--- config.mk ---
export PLATFORM = ihp-sg13g2
export DESIGN_NAME = serial_subtractor
export DESIGN_NICKNAME = d
export VERILOG_FILES = /design/src/rtl/serial_subtractor.sv
export SDC_FILE = /design/constraint.sdc
export NUM_CORES = 1
export LEC_CHECK = 0
export BUFFER_PORTS_ARGS = -buffer_cell sg13g2_buf_4
export CORE_MARGIN = 18
export CORE_UTILIZATION = 49
export CTS_BUF_LIST = sg13g2_buf_4 sg13g2_buf_8 sg13g2_buf_16
export CTS_CLUSTER_DIAMETER = 100
export DETAILED_ROUTE_END_ITERATION = 12
export PLACE_DENSITY = 0.72
export SYNTH_ARGS = -nofsm -noshare
export SYNTH_HDL_FRONTEND = slang
export SYNTH_SLANG_ARGS = --single-unit
--- constraint.sdc ---
create_clock -name clk -period 1.1 [get_ports clk]
set_input_delay 0.055 -clock clk [delete_from_list [all_inputs] [get_ports clk]]
set_output_delay 0.055 -clock clk [all_outputs]
set_load 0.02 [all_outputs]
--- src/rtl/serial_subtractor.sv ---
// -----------------------------------------------------------------------------
// serial_subtractor
//
// Bit-serial unsigned subtractor. Computes {borrow, diff} = a - b - bin,
// one bit per clock, LSB first. The operation takes WIDTH cycles in RUN and
// then one DONE cycle that carries the done pulse.
//
// Parameters
//   WIDTH   operand width in bits (2..64), default 8
//
// Ports
//   clk     rising-edge clock
//   rst     synchronous active-high reset, has priority over start
//   start   operation request, only sampled while idle
//   a       minuend, captured when start is accepted
//   b       subtrahend, captured when start is accepted
//   bin     borrow-in, captured when start is accepted
//   busy    high while in RUN or DONE
//   done    one-cycle completion pulse (registered)
//   diff    result difference (registered, updated only on entering DONE)
//   borrow  result borrow-out (registered, updated only on entering DONE)
//   ovf     signed overflow flag, present only when the macro
//           SERIAL_SUBTRACTOR_OVF_EN is defined
//
// Build option
//   SERIAL_SUBTRACTOR_OVF_EN  adds the ovf output and its register
//
// States
//   state | meaning
//   IDLE  | waiting for start; outputs hold last result
//   RUN   | resolving one difference bit per clock, LSB first
//   DONE  | result valid and done pulsed for this one cycle
// -----------------------------------------------------------------------------
module serial_subtractor #(
  parameter int WIDTH = 8
) (
  input  logic             clk,
  input  logic             rst,
  input  logic             start,
  input  logic [WIDTH-1:0] a,
  input  logic [WIDTH-1:0] b,
  input  logic             bin,
  output logic             busy,
  output logic             done,
  output logic [WIDTH-1:0] diff,
`ifdef SERIAL_SUBTRACTOR_OVF_EN
  output logic             borrow,
  output logic             ovf
`else
  output logic             borrow
`endif
);

  localparam int IW = (WIDTH > 2) ? $clog2(WIDTH) : 1;
  localparam logic [IW-1:0] LAST_IDX = IW'(WIDTH - 1);

  typedef enum logic [1:0] {
    IDLE = 2'd0,
    RUN  = 2'd1,
    DONE = 2'd2
  } state_t;

  state_t           state;
  logic [WIDTH-1:0] a_sh;
  logic [WIDTH-1:0] b_sh;
  logic [WIDTH-1:0] acc;
  logic [IW-1:0]    idx;
  logic             br;

  logic             a_bit;
  logic             b_bit;
  logic             d_bit;
  logic             br_nxt;
  logic [WIDTH-1:0] acc_nxt;

  // Current bit slice: operands shift right so bit 0 is always the bit
  // being resolved.
  assign a_bit   = a_sh[0];
  assign b_bit   = b_sh[0];
  assign d_bit   = a_bit ^ b_bit ^ br;
  assign br_nxt  = (~a_bit & b_bit) | (~(a_bit ^ b_bit) & br);
  // New bits enter at the MSB; after WIDTH shifts bit 0 of the result has
  // walked down to position 0.
  assign acc_nxt = {d_bit, acc[WIDTH-1:1]};

  assign busy = (state != IDLE);

  always_ff @(posedge clk) begin
    if (rst) begin
      state  <= IDLE;
      a_sh   <= '0;
      b_sh   <= '0;
      acc    <= '0;
      idx    <= '0;
      br     <= 1'b0;
      done   <= 1'b0;
      diff   <= '0;
      borrow <= 1'b0;
`ifdef SERIAL_SUBTRACTOR_OVF_EN
      ovf    <= 1'b0;
`endif
    end else begin
      case (state)
        IDLE: begin
          done <= 1'b0;
          if (start) begin
            a_sh  <= a;
            b_sh  <= b;
            br    <= bin;
            acc   <= '0;
            idx   <= '0;
            state <= RUN;
          end
        end

        RUN: begin
          a_sh <= a_sh >> 1;
          b_sh <= b_sh >> 1;
          br   <= br_nxt;
          acc  <= acc_nxt;
          if (idx == LAST_IDX) begin
            diff   <= acc_nxt;
            borrow <= br_nxt;
`ifdef SERIAL_SUBTRACTOR_OVF_EN
            // On the last bit the shifters hold the operand MSBs and d_bit
            // is the result MSB, so no copy of the operands is needed.
            ovf    <= (a_bit ^ b_bit) & (a_bit ^ d_bit);
`endif
            done   <= 1'b1;
            state  <= DONE;
          end else begin
            idx <= idx + IW'(1);
          end
        end

        DONE: begin
          done  <= 1'b0;
          state <= IDLE;
        end

        default: begin
          done  <= 1'b0;
          state <= IDLE;
        end
      endcase
    end
  end

endmodule

--- ihp-sg13g2_excerpts/config.mk ---
# Excerpt of ihp-sg13g2/config.mk
# The design's config.mk overrides what is set with ?=.
export DONT_USE_CELLS += \
sg13g2_lgcp_1 \
sg13g2_sighold \
sg13g2_slgcp_1 \
sg13g2_dfrbp_2
export CORE_MARGIN ?= 17.5
export PLACE_DENSITY ?= 0.65
export MIN_ROUTING_LAYER    ?= Metal2
export MAX_ROUTING_LAYER    ?= Metal5
--- ihp-sg13g2_excerpts/tech.lef ---
# Excerpt of ihp-sg13g2/lef/sg13g2_tech.lef
LAYER Metal2
  TYPE ROUTING ;
  DIRECTION VERTICAL ;
  PITCH 0.48 ;
  WIDTH 0.20 ;
END Metal2
LAYER Metal3
  TYPE ROUTING ;
  DIRECTION HORIZONTAL ;
  PITCH 0.42 ;
  WIDTH 0.20 ;
END Metal3
LAYER Metal4
  TYPE ROUTING ;
  DIRECTION VERTICAL ;
  PITCH 0.48 ;
  WIDTH 0.20 ;
END Metal4
LAYER Metal5
  TYPE ROUTING ;
  DIRECTION HORIZONTAL ;
  PITCH 0.42 ;
  WIDTH 0.20 ;
END Metal5
# Excerpt of ihp-sg13g2/lef/sg13g2_stdcell.lef
SITE CoreSite
  CLASS CORE ;
  SIZE 0.48 BY 3.78 ;
END CoreSite
--- ihp-sg13g2_excerpts/setRC.tcl ---
# Excerpt of ihp-sg13g2/setRC.tcl
# kohm/um and pF/um, for estimates until the routed wires are extracted.
set_layer_rc -layer Metal2 -resistance 2.53519E-03 -capacitance 1.69121E-04
set_layer_rc -layer Metal3 -resistance 1.54329E-03 -capacitance 1.82832E-04
set_layer_rc -layer Metal4 -resistance 6.31424E-04 -capacitance 1.66454E-04
set_layer_rc -layer Metal5 -resistance 6.84051E-04 -capacitance 8.57431E-05
set_wire_rc -signal -resistance 2.07259E-03 -capacitance 1.73072E-04
set_wire_rc -clock -resistance 2.48603E-03 -capacitance 1.44812E-04
--- ihp-sg13g2_excerpts/cells.lib ---
/* An excerpt, not the whole library; the values are those that the flow read. Cells: for some kinds
   of gate, the type with the most instances after synthesis of the first run. It also covers part
   of the worst setup path after layout of the first run. Delay tables are given for some arcs of
   that path, cut to the rows and columns near its slews and loads. The other tables are samples,
   cut to their first index points. Everything else is left out. */
/* ihp-sg13g2/lib/sg13g2_stdcell_typ_1p20V_25C.lib */
library (sg13g2_stdcell_typ_1p20V_25C) {
  delay_model : table_lookup;
  capacitive_load_unit (1,pf);
  leakage_power_unit : "1pW";
  time_unit : "1ns";
  voltage_unit : "1V";
  input_threshold_pct_fall : 50;
  input_threshold_pct_rise : 50;
  nom_temperature : 25;
  nom_voltage : 1.2;
  output_threshold_pct_fall : 50;
  output_threshold_pct_rise : 50;
  slew_lower_threshold_pct_fall : 20;
  slew_lower_threshold_pct_rise : 20;
  slew_upper_threshold_pct_fall : 80;
  slew_upper_threshold_pct_rise : 80;
  operating_conditions (sg13g2_stdcell_typ_1p20V_25C) {
    process : 1;
    temperature : 25;
    voltage : 1.2;
  }
  lu_table_template (TIMING_DELAY_7x7ds1) {
    variable_1 : input_net_transition;
    variable_2 : total_output_net_capacitance;
  }
  power_lut_template (passive_POWER_7x1ds1) {
    variable_1 : input_transition_time;
  }
  cell (sg13g2_a21oi_1) {
    area : 9.072;
    cell_leakage_power : 114.477;
    pin (Y) {
      direction : "output";
      function : "!((A1*A2)+B1)";
      timing () {
        related_pin : "A1";
        timing_sense : negative_unate;
        timing_type : combinational;
        cell_rise (TIMING_DELAY_7x7ds1) {
          index_1 ("0.0186, 0.0966");
          index_2 ("0.001, 0.0234");
          values ( \
            "0.0469102, 0.178703", \
            "0.0726478, 0.211162" \
          );
        }
      }
    }
    pin (A1) {
      direction : "input";
      capacitance : 0.00301392;
    }
    pin (A2) {
      direction : "input";
      capacitance : 0.00304949;
    }
    pin (B1) {
      direction : "input";
      capacitance : 0.00287829;
    }
  }
  cell (sg13g2_buf_1) {
    area : 7.2576;
    cell_leakage_power : 110.317;
    pin (X) {
      direction : "output";
      function : "A";
      timing () {
        related_pin : "A";
        timing_sense : positive_unate;
        timing_type : combinational;
        cell_rise (TIMING_DELAY_7x7ds1) {
          index_1 ("0.0186, 0.0966, 0.174");
          index_2 ("0.001, 0.0234, 0.039");
          values ( \
            "0.0497009, 0.115315, 0.158891", \
            "0.0829743, 0.149228, 0.192875", \
            "0.103788, 0.170779, 0.214343" \
          );
        }
      }
    }
    pin (A) {
      direction : "input";
      capacitance : 0.00226339;
    }
  }
  cell (sg13g2_dfrbpq_1) {
    area : 48.9888;
    cell_leakage_power : 510.516;
    pin (Q) {
      direction : "output";
      function : "IQ";
      timing () {
        related_pin : "CLK";
        timing_sense : non_unate;
        timing_type : rising_edge;
        cell_fall (TIMING_DELAY_7x7ds1) {
          index_1 ("0.0186, 0.0966");
          index_2 ("0.0234, 0.039, 0.0648");
          values ( \
            "0.209118, 0.243731, 0.300859", \
            "0.246853, 0.281603, 0.338701" \
          );
        }
      }
    }
    pin (CLK) {
      direction : "input";
      capacitance : 0.00276968;
      internal_power () {
        rise_power (passive_POWER_7x1ds1) {
          index_1 ("0.0186, 0.0966");
          values ( \
            "0.0110468, 0.0106605" \
          );
        }
      }
    }
    pin (D) {
      direction : "input";
      capacitance : 0.00141962;
    }
    pin (RESET_B) {
      direction : "input";
      capacitance : 0.00508666;
    }
    ff (IQ,IQN) {
      clear : "RESET_B'";
      clocked_on : "CLK";
      next_state : "D";
    }
  }
  cell (sg13g2_nand2_1) {
    area : 7.2576;
    cell_leakage_power : 81.2456;
    pin (Y) {
      direction : "output";
      function : "!(A*B)";
      timing () {
        related_pin : "B";
        timing_sense : negative_unate;
        timing_type : combinational;
        cell_fall (TIMING_DELAY_7x7ds1) {
          index_1 ("0.0966, 0.174");
          index_2 ("0.001, 0.0234");
          values ( \
            "0.0596944, 0.16506", \
            "0.0739712, 0.196359" \
          );
        }
      }
    }
    pin (A) {
      direction : "input";
      capacitance : 0.00288593;
    }
    pin (B) {
      direction : "input";
      capacitance : 0.00297812;
    }
  }
  cell (sg13g2_nor2_1) {
    area : 7.2576;
    cell_leakage_power : 82.9235;
    pin (Y) {
      direction : "output";
      function : "!(A+B)";
    }
    pin (A) {
      direction : "input";
      capacitance : 0.00304068;
    }
    pin (B) {
      direction : "input";
      capacitance : 0.00291906;
    }
  }
  cell (sg13g2_nor2_2) {
    area : 10.8864;
    pin (Y) {
      direction : "output";
      function : "!(A+B)";
      timing () {
        related_pin : "A";
        timing_sense : negative_unate;
        timing_type : combinational;
        cell_rise (TIMING_DELAY_7x7ds1) {
          index_1 ("0.0966, 0.174");
          index_2 ("0.001, 0.0234");
          values ( \
            "0.0627281, 0.136898", \
            "0.0745904, 0.16073" \
          );
        }
      }
    }
    pin (A) {
      direction : "input";
      capacitance : 0.00580332;
    }
    pin (B) {
      direction : "input";
      capacitance : 0.00560432;
    }
  }
}
# Word-level counts from Yosys, hierarchy flattened
# Index checks and enable logic that the tools add are counted.
# word_totals
register_bits,40
input_bits,20
elab_cells,45
output_inout_bits,11
# op_classes
n_reduce_logical,8
addsub,1
n_bitwise,8
muxes,14
eq_ne,5
# ops
cell,count
$pmux 8 s2,3
$mux 8,3
$mux 3,2
$ne 2x2->1 const B,3
$pmux 3 s2,1
$reduce_and 2->1,3
$mux 2,2
$pmux 2 s2,1
$reduce_bool 2->1,2
$add 3x1->3 const B,1
$eq 3x3->1 const B,1
$not 1->1,3
$reduce_and 3->1,1
$and 1x1->1,2
$eq 2x1->1 const B,1
$logic_not 2->1,1
$pmux 1 s2,1
$reduce_or 2->1,1
$xor 1x1->1,2
$mux 1,1
$or 1x1->1,1

# Longest topological paths before layout
# Gate-level depths: netlist of the first run.
# depth
word_depth,5
mapped_depth,6
depth_no_buf,4

# Worst setup path after synthesis of the first run
# OpenSTA, ideal clock, no wires.
# synth_timing
path_type,register to register
start,register state[1]
end,register idx[0]
synth_period_minus_slack_ns,0.844
stages_incl_launch_ff,6
t_arrival_ns,0.706
slack_ns,0.256
path_buffers,2
required_ns,0.962
setup_time_ns,0.138
path_cell_list,dfrbpq_1 -> buf_4 -> nand2b_2 -> or2_1 -> buf_4 -> a221oi_1
# synth_between
elab_chain_cells,3
word_cells_on_any_way,7
classes_between,3 x eq/ne; 1 x mux; 3 x reduce/logical
# synth_lines
element,line_no,text
"start, declared",63,state_t state;
"start signal, assigned",90,state <= IDLE;
"start signal, assigned",112,state <= RUN;
"start signal, assigned",130,state <= DONE;
$eq 2x1->1 / $logic_not 2->1 (equally long branches),103,case (state)
$ne 2x2->1 (no source line) / $reduce_bool 2->1 (equally long branches),-,
$reduce_and 3->1 (no source line),-,
"end signal, assigned",132,idx <= idx + IW'(1);
"end, declared",67,logic [IW-1:0] idx;
# Several ways; a longest one is shown, not always the timed one.
# A chain may end at the register's enable or synchronous reset.

# Worst setup path in the final report of the first run
# layout_timing
start,register state[1]
end,register diff[5]
# layout_between
elab_chain_cells,2
# layout_lines
element,line_no,text
$eq 2x1->1,103,
$reduce_and 2->1 (no source line),-,
"end signal, assigned",122,diff <= acc_nxt;
"end, declared",45,"output logic [WIDTH-1:0] diff,"
# Every way passes these cells.

# Cells and area after synthesis of the first run, for the excerpt's cell types
# synth_cell_usage
cell_type,count,area_um2
nor2_1,65,471.7
dfrbpq_1,39,1910.6
a21oi_1,24,217.7
nand2_1,20,145.2
buf_1,8,58.1
nor2_2,1,10.9
other types (16),82,794.2
total,239,3608.3

# Cell delays on the worst setup path of the routed design of the first run
# Extracted parasitics: loads include the wires, and delays are computed at the effective capacitance, not at the whole load.
# layout_path_start
path_type,register to register
launch_clock_arrival_ns,0.2218
# layout_path_arcs
cell_type,pins,edges,input_wire_delay_ns,input_slew_ns,output_load_pF,cell_delay_ns
dfrbpq_1,CLK->Q,rise->fall,0.0000,0.0419,0.0258,0.2255
nand2b_2,A_N->Y,fall->fall,0.0003,0.0848,0.0394,0.2035
nor2_2,A->Y,fall->rise,0.0006,0.1423,0.0067,0.0904
buf_1,A->X,rise->rise,0.0000,0.0701,0.0363,0.1735
nand2_1,B->Y,rise->fall,0.0006,0.1534,0.0037,0.0844
a21oi_1,A1->Y,fall->rise,0.0000,0.0482,0.0043,0.0765
# layout_path_end
t_arrival_ns,1.0772
required_ns,1.1901
slack_ns,0.1128

==> out/qor_table.md, run 1 <==
| Quantity | Reported |
|:---|:---|
| TritonCTS sink count | 39 |
| Post-Route Hold Slack | 0.08309 ns |
| Final worst slack | 0.1128 ns |
| Number of antenna violations at the first check in global routing | 0 |
| Post-synthesis cell type count | 22 |
| Final-report max-slew violation count | 0 |
| Initial DRC Count | 91 |
| Parity-gate share of the synthesized area counting xor and xnor cells | 0.008045 |
| Clock insertion delay at the later pin of the skew report | 0.22 ns |
| I/O pins | 31 |
| Wire length of the first global-routing pass | 10.52 mm |
| Max-cap violations | 0 |
| Well-Tap Cells | 0 |
| Antenna fix cells | 0 |
| Worst Hold Class | primary input to flop |
| Capturing element of the worst setup path | diff[5]$_SDFFE_PP0P_ |
| CTS tree | built |
| Global placement routability congestion | 0.4773 |
| Number of vias in the routed layout | 1712 |
| Largest fanout on the critical path | 8 |
| Die Wd | 121.8 um |
| Flop2flop setup slack | 0.11 ns |
| Setup WS pre-CTS | 0.1109 ns |
| Pins over their fanout limit | 0 |
| Detailed-route wire length per cell | 18.94 um |
| Count of buffer and inverter cells on the critical path | 1 |
| Predominant post-synthesis flop cell | dfrbpq_1 |
| Synth Instances | 239 |
| Full die area | 14840 um^2 |
| Combinational family with the most area after synthesis | simple AND/OR/NAND/NOR gates |
| Count of cells along the worst register-to-register path | 5 |
| Initial core utilization | 0.5079 |
| Post-detail-place hpwl | 4.859 mm |
| P per Cell Area | 632.2 nW/um^2 |
| Wire length on Metal2 | 3.551 mm |
| Deepest clock path buffer count | 2 |
| Post-synthesis sequential element count | 39 |
| Antenna Nets Post-Route | 0 |
| Number of gates on the worst path with buffers counted | 5 |
| Switching power of the nets | 456.9 uW |
| Seq pwr share | 0.708 |
| Kind of end point of the critical path | flop |
| Setup repair bufs after CTS | 0 |
| Launch point of the worst path | state[1]$_SDFFE_PP0P_ |
| Hold Vio Cnt, Final | 0 |
| Part of the power in the clock network | 0.211 |
| Slowest stage cell, crit path | dfrbpq_1 |
| Clock tree root buffer cell | buf_4 |
| Number of rows created at floorplan | 22 |
| Critical R2R Launch | state[1]$_SDFFE_PP0P_ |
| CTS buffer count | 9 |
| Clock slew seen by the registers of the worst setup and hold paths | 0.04 ns |
| Synthesis-to-finish area growth | 24.84% |
| Warning count from the yosys run | 1 |
| Total wire length after detailed routing | 6.157 mm |
| Internal Dissipation | 2391 uW |
| Critical path data required time | 1.19 ns |
| Area of the mapped netlist | 3609 um^2 |
| Total overflow reported by the global router | 0 |
| Leak Pwr | 0.1791 uW |
| H-tree level count | 3 |
| Combinational power share | 0.081 |
| Share of synthesized area occupied by flip-flops and latches | 0.5295 |
| Total DRC errors in the routed layout | 0 |
| Area inside the core boundary | 7105 um^2 |
| Fmax | 1013 MHz |
| Fin Setup TNS | 0 ns |
| Mean post-synth cell area | 15.10 um^2 |
| Total Power Consumption | 2848 uW |
| Drt via density | 5.268 |
| Post-synthesis share of cell area spent on and, or, nand and nor gates | 0.2876 |
| Ordered list of cells on the worst path | nand2b_2, nor2_2, buf_1, nand2_1, a21oi_1 |
| Die Y | 121.8 um |
| Crit path largest cell delay | 0.23 ns |
| Highest layer used for signal routing | Metal4 |
| Remaining max-slew budget at the tightest pin | 0.9225 |
| Pin count of the biggest net entering global routing | 9 |
| Switch share | 0.1604 |
| Setup repair after global routing missed its margin | false |
| Part of the cycle the worst path needs | 0.8974 |
| Setup violations, final | 0 |
| Total length of routed Metal4 wires | 197 um |
| Arrival @ worst endpoint | 1.08 ns |
| Startpoint of the worst hold path | b[0] |
| Metal3 layer wire length in the routed design | 2.408 mm |
| Fill cell instance count of the final layout | 400 |
| Drt first pass iters | 4 |
| Count of buffers inserted at the top-level ports | 30 |
| Utilization of the core after routing | 0.6341 |
| NumNets Final | 346 |
| Cell depth of the worst hold path | 3 |
| Overall global routing resource usage | 0.06475 |
| Share of the synthesized area in compound gates (AO/OA/AOI/OAI) | 0.1215 |
| Vias in the first global route | 1793 |
| Capture point of the worst reg-to-reg path | diff[5]$_SDFFE_PP0P_ |
| Tmin final | 0.9872 ns |
| Result of the run | finished, final reports clean |
| Worst slew pin tran | 0.1943 ns |
| Post-route clock skew | 0.004637 ns |
| Mux contribution to synthesized area | 0 |
| Crit path max-delay family | simple AND/OR/NAND/NOR gates |
| Critical Setup Path Class | flop to flop |
| Critical Path Start Type | flop |
| Peak supply drop | 4.847 mV |
| Proportion of layout cells with a drive suffix above 1 | 0.1415 |
-- timing repair --
item	CTS	global route
endpoints found under the setup margin	0	1
gates resized for setup	0	1
endpoints found under the hold margin	2	0
hold buffers	1	0
-- per-layer routing --
metal / up-vias / global-route usage
Metal4: 0 / 0
Metal2: 712 / 0.1756
Metal1: 958 / -
Metal3: 42 / 0.09321
Metal5: - / 0
-- worst min path at each step --
stage / to / slack, ns
finish: b_sh[0]$_SDFFE_PP0P_ / 0.08
global placement: a_sh[7]$_SDFFE_PP0P_ / 0.22
floorplan: b_sh[0]$_SDFFE_PP0P_ / 0.17
CTS: b_sh[0]$_SDFFE_PP0P_ / 0.08
detailed placement: a_sh[7]$_SDFFE_PP0P_ / 0.22
global route: b_sh[0]$_SDFFE_PP0P_ / 0.06
-- metrics by stage --
step	cell area, um^2	std cells
6_report	4505	325
5_1_grt	4505	325
4_1_cts	4503	325
3_5_place_dp	4351	314
3_3_place_gp	4351	314
2_1_floorplan	3885	277
-- sequential cells by signal, summed over array words and instances (netlist names) --
register  cells
diff          8
idx           3
acc           7
borrow        1
a_sh          8
br            1
state         2
b_sh          8
done          1
-- worst min-delay path, cell delays in order --
cell     delay (ns)
buf_4          0.06
o21ai_1        0.09
a21oi_1        0.07
-- synth_stat cells, types with 4 or more instances --
| cell type | number | share of area |
|---|---|---|
| nand2_1 | 20 | 0.040 |
| nor3_1 | 6 | 0.015 |
| a21oi_1 | 24 | 0.060 |
| nor2b_1 | 17 | 0.043 |
| nor2_1 | 65 | 0.13 |
| or2_1 | 4 | 0.010 |
| o21ai_1 | 6 | 0.015 |
| dfrbpq_1 | 39 | 0.53 |
| a22oi_1 | 14 | 0.042 |
| buf_1 | 8 | 0.016 |
| buf_2 | 6 | 0.015 |
| inv_1 | 8 | 0.012 |
| nor4_1 | 11 | 0.033 |
-- power groups by stage --
stage               clock [uW]  sequential, uW  combinational, uW
floorplan                    0            2030                149
global placement             0            2040                222
detailed placement           0            2040                226
CTS                        623            2020                230
global route               686            2020                262
finish                     602            2020                230
-- cell usage in the layout, fill, tap and decap left out, drive strengths merged --
master,count
nor2,66
buf,62
dfrbpq,39
tiehi,39
a21oi,24
nand2,20
nor2b,18
a22oi,14
nor4,11
inv,9
nor3,6
o21ai,6
or2,4
xnor2,2
nand2b,2
nand3,1
a221oi,1
dlygate4sd3,1
-- cells by family (layout without fill, tap and decap cells) --
kind of cell | Yosys count | after routing
buf+inv | 24 | 72
other cells | 1 | 39
simple gates | 128 | 128
flops | 39 | 39
xor+xnor | 2 | 2
compound gates | 45 | 45
-- final cells by class --
cell class,count,area (um^2),area share
Sequential cell,39,1911,0.4241
Multi-Input combinational cell,175,1506,0.3343
Clock inverter,1,5.443,0.001208
Inverter,8,43.55,0.009666
Timing Repair Buffer,54,626.0,0.1389
Tie cell,39,283.0,0.06283
Clock buffer,9,130.6,0.02900
Note: power is estimated with default switching activity, not from simulation.
==> inputs of run 2 (changes only) <==
Settings changed: MAX_ROUTING_LAYER from default to Metal4.
==> run 2 against run 1 <==
Compared with the run above:
- die area stayed put
- critical path depth stayed put
- clock-buffer cell count stayed put
- sequential share of layout area stayed put
- combinational power hardly changed
- sequential power hardly changed
- worst setup slack worse by 0.0044 ns
- wire length stayed put
- fmax is 0.44% lower
==> out/qor_table.md, run 2 (same netlist as run 1, synthesis figures left out) <==
| Quantity | Reported | Change |
|:---|:---|:---|
| Highest layer used for signal routing | Metal4 | unchanged |
| Global placement routability congestion | 0.5944 | was 0.4773 |
| Tmin final | 0.9915 ns | was 0.9872 ns |
| Total length of routed Metal4 wires | 163 um | was 197 um |
| CTS tree | built | unchanged |
| Worst slew pin tran | 0.1937 ns | was 0.1943 ns |
| Switch share | 0.1607 | was 0.1604 |
| Pins over their fanout limit | 0 | unchanged |
| Cell area after layout | 4505 um^2 | unchanged |
| Kind of end point of the critical path | flop | unchanged |
| Part of the power in the clock network | 0.212 | was 0.211 |
| Total DRC errors in the routed layout | 0 | unchanged |
| CTS buffer count | 9 | unchanged |
| Worst Hold Class | primary input to flop | unchanged |
| Peak supply drop | 4.849 mV | was 4.847 mV |
| Critical Setup Path Class | flop to flop | unchanged |
| Area inside the core boundary | 7105 um^2 | unchanged |
| Total wire length after detailed routing | 6.157 mm | unchanged |
| Number of antenna violations at the first check in global routing | 0 | unchanged |
| Pin count of the biggest net entering global routing | 9 | unchanged |
| Largest fanout on the critical path | 8 | unchanged |
| Well-Tap Cells | 0 | unchanged |
| Setup repair bufs after CTS | 0 | unchanged |
| Cell depth of the worst hold path | 3 | unchanged |
| Most common cell after layout, fill and taps aside | nor2_1 | unchanged |
| Seq pwr share | 0.707 | was 0.708 |
| Switching power of the nets | 458.0 uW | was 456.9 uW |
| H-tree level count | 3 | unchanged |
| Clock insertion delay at the later pin of the skew report | 0.22 ns | about the same |
| Number of vias in the routed layout | 1703 | was 1712 |
| Combinational power share | 0.081 | about the same |
| Fin Setup TNS | 0 ns | unchanged |
| Antenna fix cells | 0 | unchanged |
| Internal Dissipation | 2391 uW | about the same |
| Drt first pass iters | 4 | unchanged |
| Setup WS pre-CTS | 0.1109 ns | unchanged |
| Drt via density | 5.240 | was 5.268 |
| Total Power Consumption | 2849 uW | was 2848 uW |
| Count of cells along the worst register-to-register path | 5 | unchanged |
| Post-detail-place hpwl | 4.859 mm | unchanged |
| Synthesis-to-finish area growth | 24.84% | unchanged |
| Final worst slack | 0.1085 ns | was 0.1128 ns |
| Die Y | 121.8 um | unchanged |
| Metal3 layer wire length in the routed design | 2.404 mm | was 2.408 mm |
| Initial DRC Count | 77 | was 91 |
| Clock tree root buffer cell | buf_4 | unchanged |
| Leak Pwr | 0.1791 uW | unchanged |
| Total overflow reported by the global router | 0 | unchanged |
| Overall global routing resource usage | 0.08962 | was 0.06475 |
| Post-route clock skew | 0.005225 ns | was 0.004637 ns |
| Part of the cycle the worst path needs | 0.9014 | was 0.8974 |
| Detailed-route wire length per cell | 18.94 um | unchanged |
| Result of the run | finished, final reports clean | unchanged |
| Antenna Nets Post-Route | 0 | unchanged |
| TritonCTS sink count | 39 | unchanged |
| Die Wd | 121.8 um | unchanged |
| Number of rows created at floorplan | 22 | unchanged |
| Critical path data required time | 1.20 ns | was 1.19 ns |
| Remaining max-slew budget at the tightest pin | 0.9227 | was 0.9225 |
| Setup repair after global routing missed its margin | false | unchanged |
| Leading cell types in the layout, fill and taps excluded | nor2_1, dfrbpq_1, tiehi, buf_4, a21oi_1 | unchanged |
| Hold Vio Cnt, Final | 0 | unchanged |
| Clock slew seen by the registers of the worst setup and hold paths | 0.04 ns | about the same |
| Count of buffers inserted at the top-level ports | 30 | unchanged |
| Arrival @ worst endpoint | 1.09 ns | was 1.08 ns |
| Full die area | 14840 um^2 | unchanged |
| Setup violations, final | 0 | unchanged |
| Fmax | 1009 MHz | was 1013 MHz |
| Initial core utilization | 0.5079 | unchanged |
| Vias in the first global route | 1791 | was 1793 |
| Deepest clock path buffer count | 2 | unchanged |
| NumNets Final | 346 | unchanged |
| I/O pins | 31 | unchanged |
| Proportion of layout cells with a drive suffix above 1 | 0.1415 | unchanged |
| Cell Area, Placed | 4351 um^2 | unchanged |
| Max-cap violations | 0 | unchanged |
| Critical Path Start Type | flop | unchanged |
| Top flop regs | a_sh x8, b_sh x8, diff x8 | unchanged |
| P per Cell Area | 632.4 nW/um^2 | was 632.2 nW/um^2 |
| Wire length on Metal2 | 3.589 mm | was 3.551 mm |
| Final-report max-slew violation count | 0 | unchanged |
| Wire length of the first global-routing pass | 10.53 mm | was 10.52 mm |
-- run 2: cell counts in the layout (fill, tap and decap cells not counted) --
Identical to the previous run, type by type.
-- run 2: layout make-up --
class                      count  area, um^2
timing repair buffer          54       626.0
inverter                       8       43.55
clock buffer                   9       130.6
clock inverter                 1       5.443
multi-input combinational    175        1506
sequential                    39        1911
fill                         400        2600
tie                           39       283.0
-- run 2: critical path: stages, from the launching register on --
cell	delay, ns
dfrbpq_1	0.23
nand2b_2	0.21
or2_1	0.18
buf_2	0.13
nand2_1	0.05
a21oi_1	0.06
-- run 2: repair_timing --
| item | in CTS | in global routing |
|---|---|---|
| resized for setup | 0 | 1 |
| hold buffers | 1 | 0 |
| endpoints found under the setup margin | 0 | 1 |
| endpoints found under the hold margin | 2 | 0 |
-- run 2: through the flow --
step	hold slack, ns	std cells	utilization
6_report	0.08569	325	0.6341
5_1_grt	0.06370	325	0.6341
4_1_cts	0.07503	325	0.6338
3_5_place_dp	0.2195	314	0.6124
3_3_place_gp	0.2171	314	0.6124
2_1_floorplan	0.1688	277	-
-- run 2: metal layers --
layer | GRT usage | vias up
Metal1 | - | 959
Metal2 | 0.1743 | 711
Metal3 | 0.09346 | 33
Metal4 | 0 | 0
Metal5 | - | -
-- run 2: final timing paths --
| path | startpoint | end | slack (ns) |
|---|---|---|---|
| max | state[1]$_SDFFE_PP0P_ | diff[5]$_SDFFE_PP0P_ | 0.11 |
| min | b[0] | b_sh[0]$_SDFFE_PP0P_ | 0.09 |
| max reg2reg | state[1]$_SDFFE_PP0P_ | diff[5]$_SDFFE_PP0P_ | 0.11 |
| min reg2reg | acc[1]$_SDFFE_PP0P_ | diff[0]$_SDFFE_PP0P_ | 0.30 |
-- run 2: power by group through the flow --
stage | sequential, uW | clock, uW | combinational [uW]
CTS | 2020 | 623 | 230
floorplan | 2030 | 0 | 149
detailed placement | 2040 | 0 | 226
global placement | 2040 | 0 | 222
finish | 2020 | 603 | 231
global route | 2020 | 686 | 262
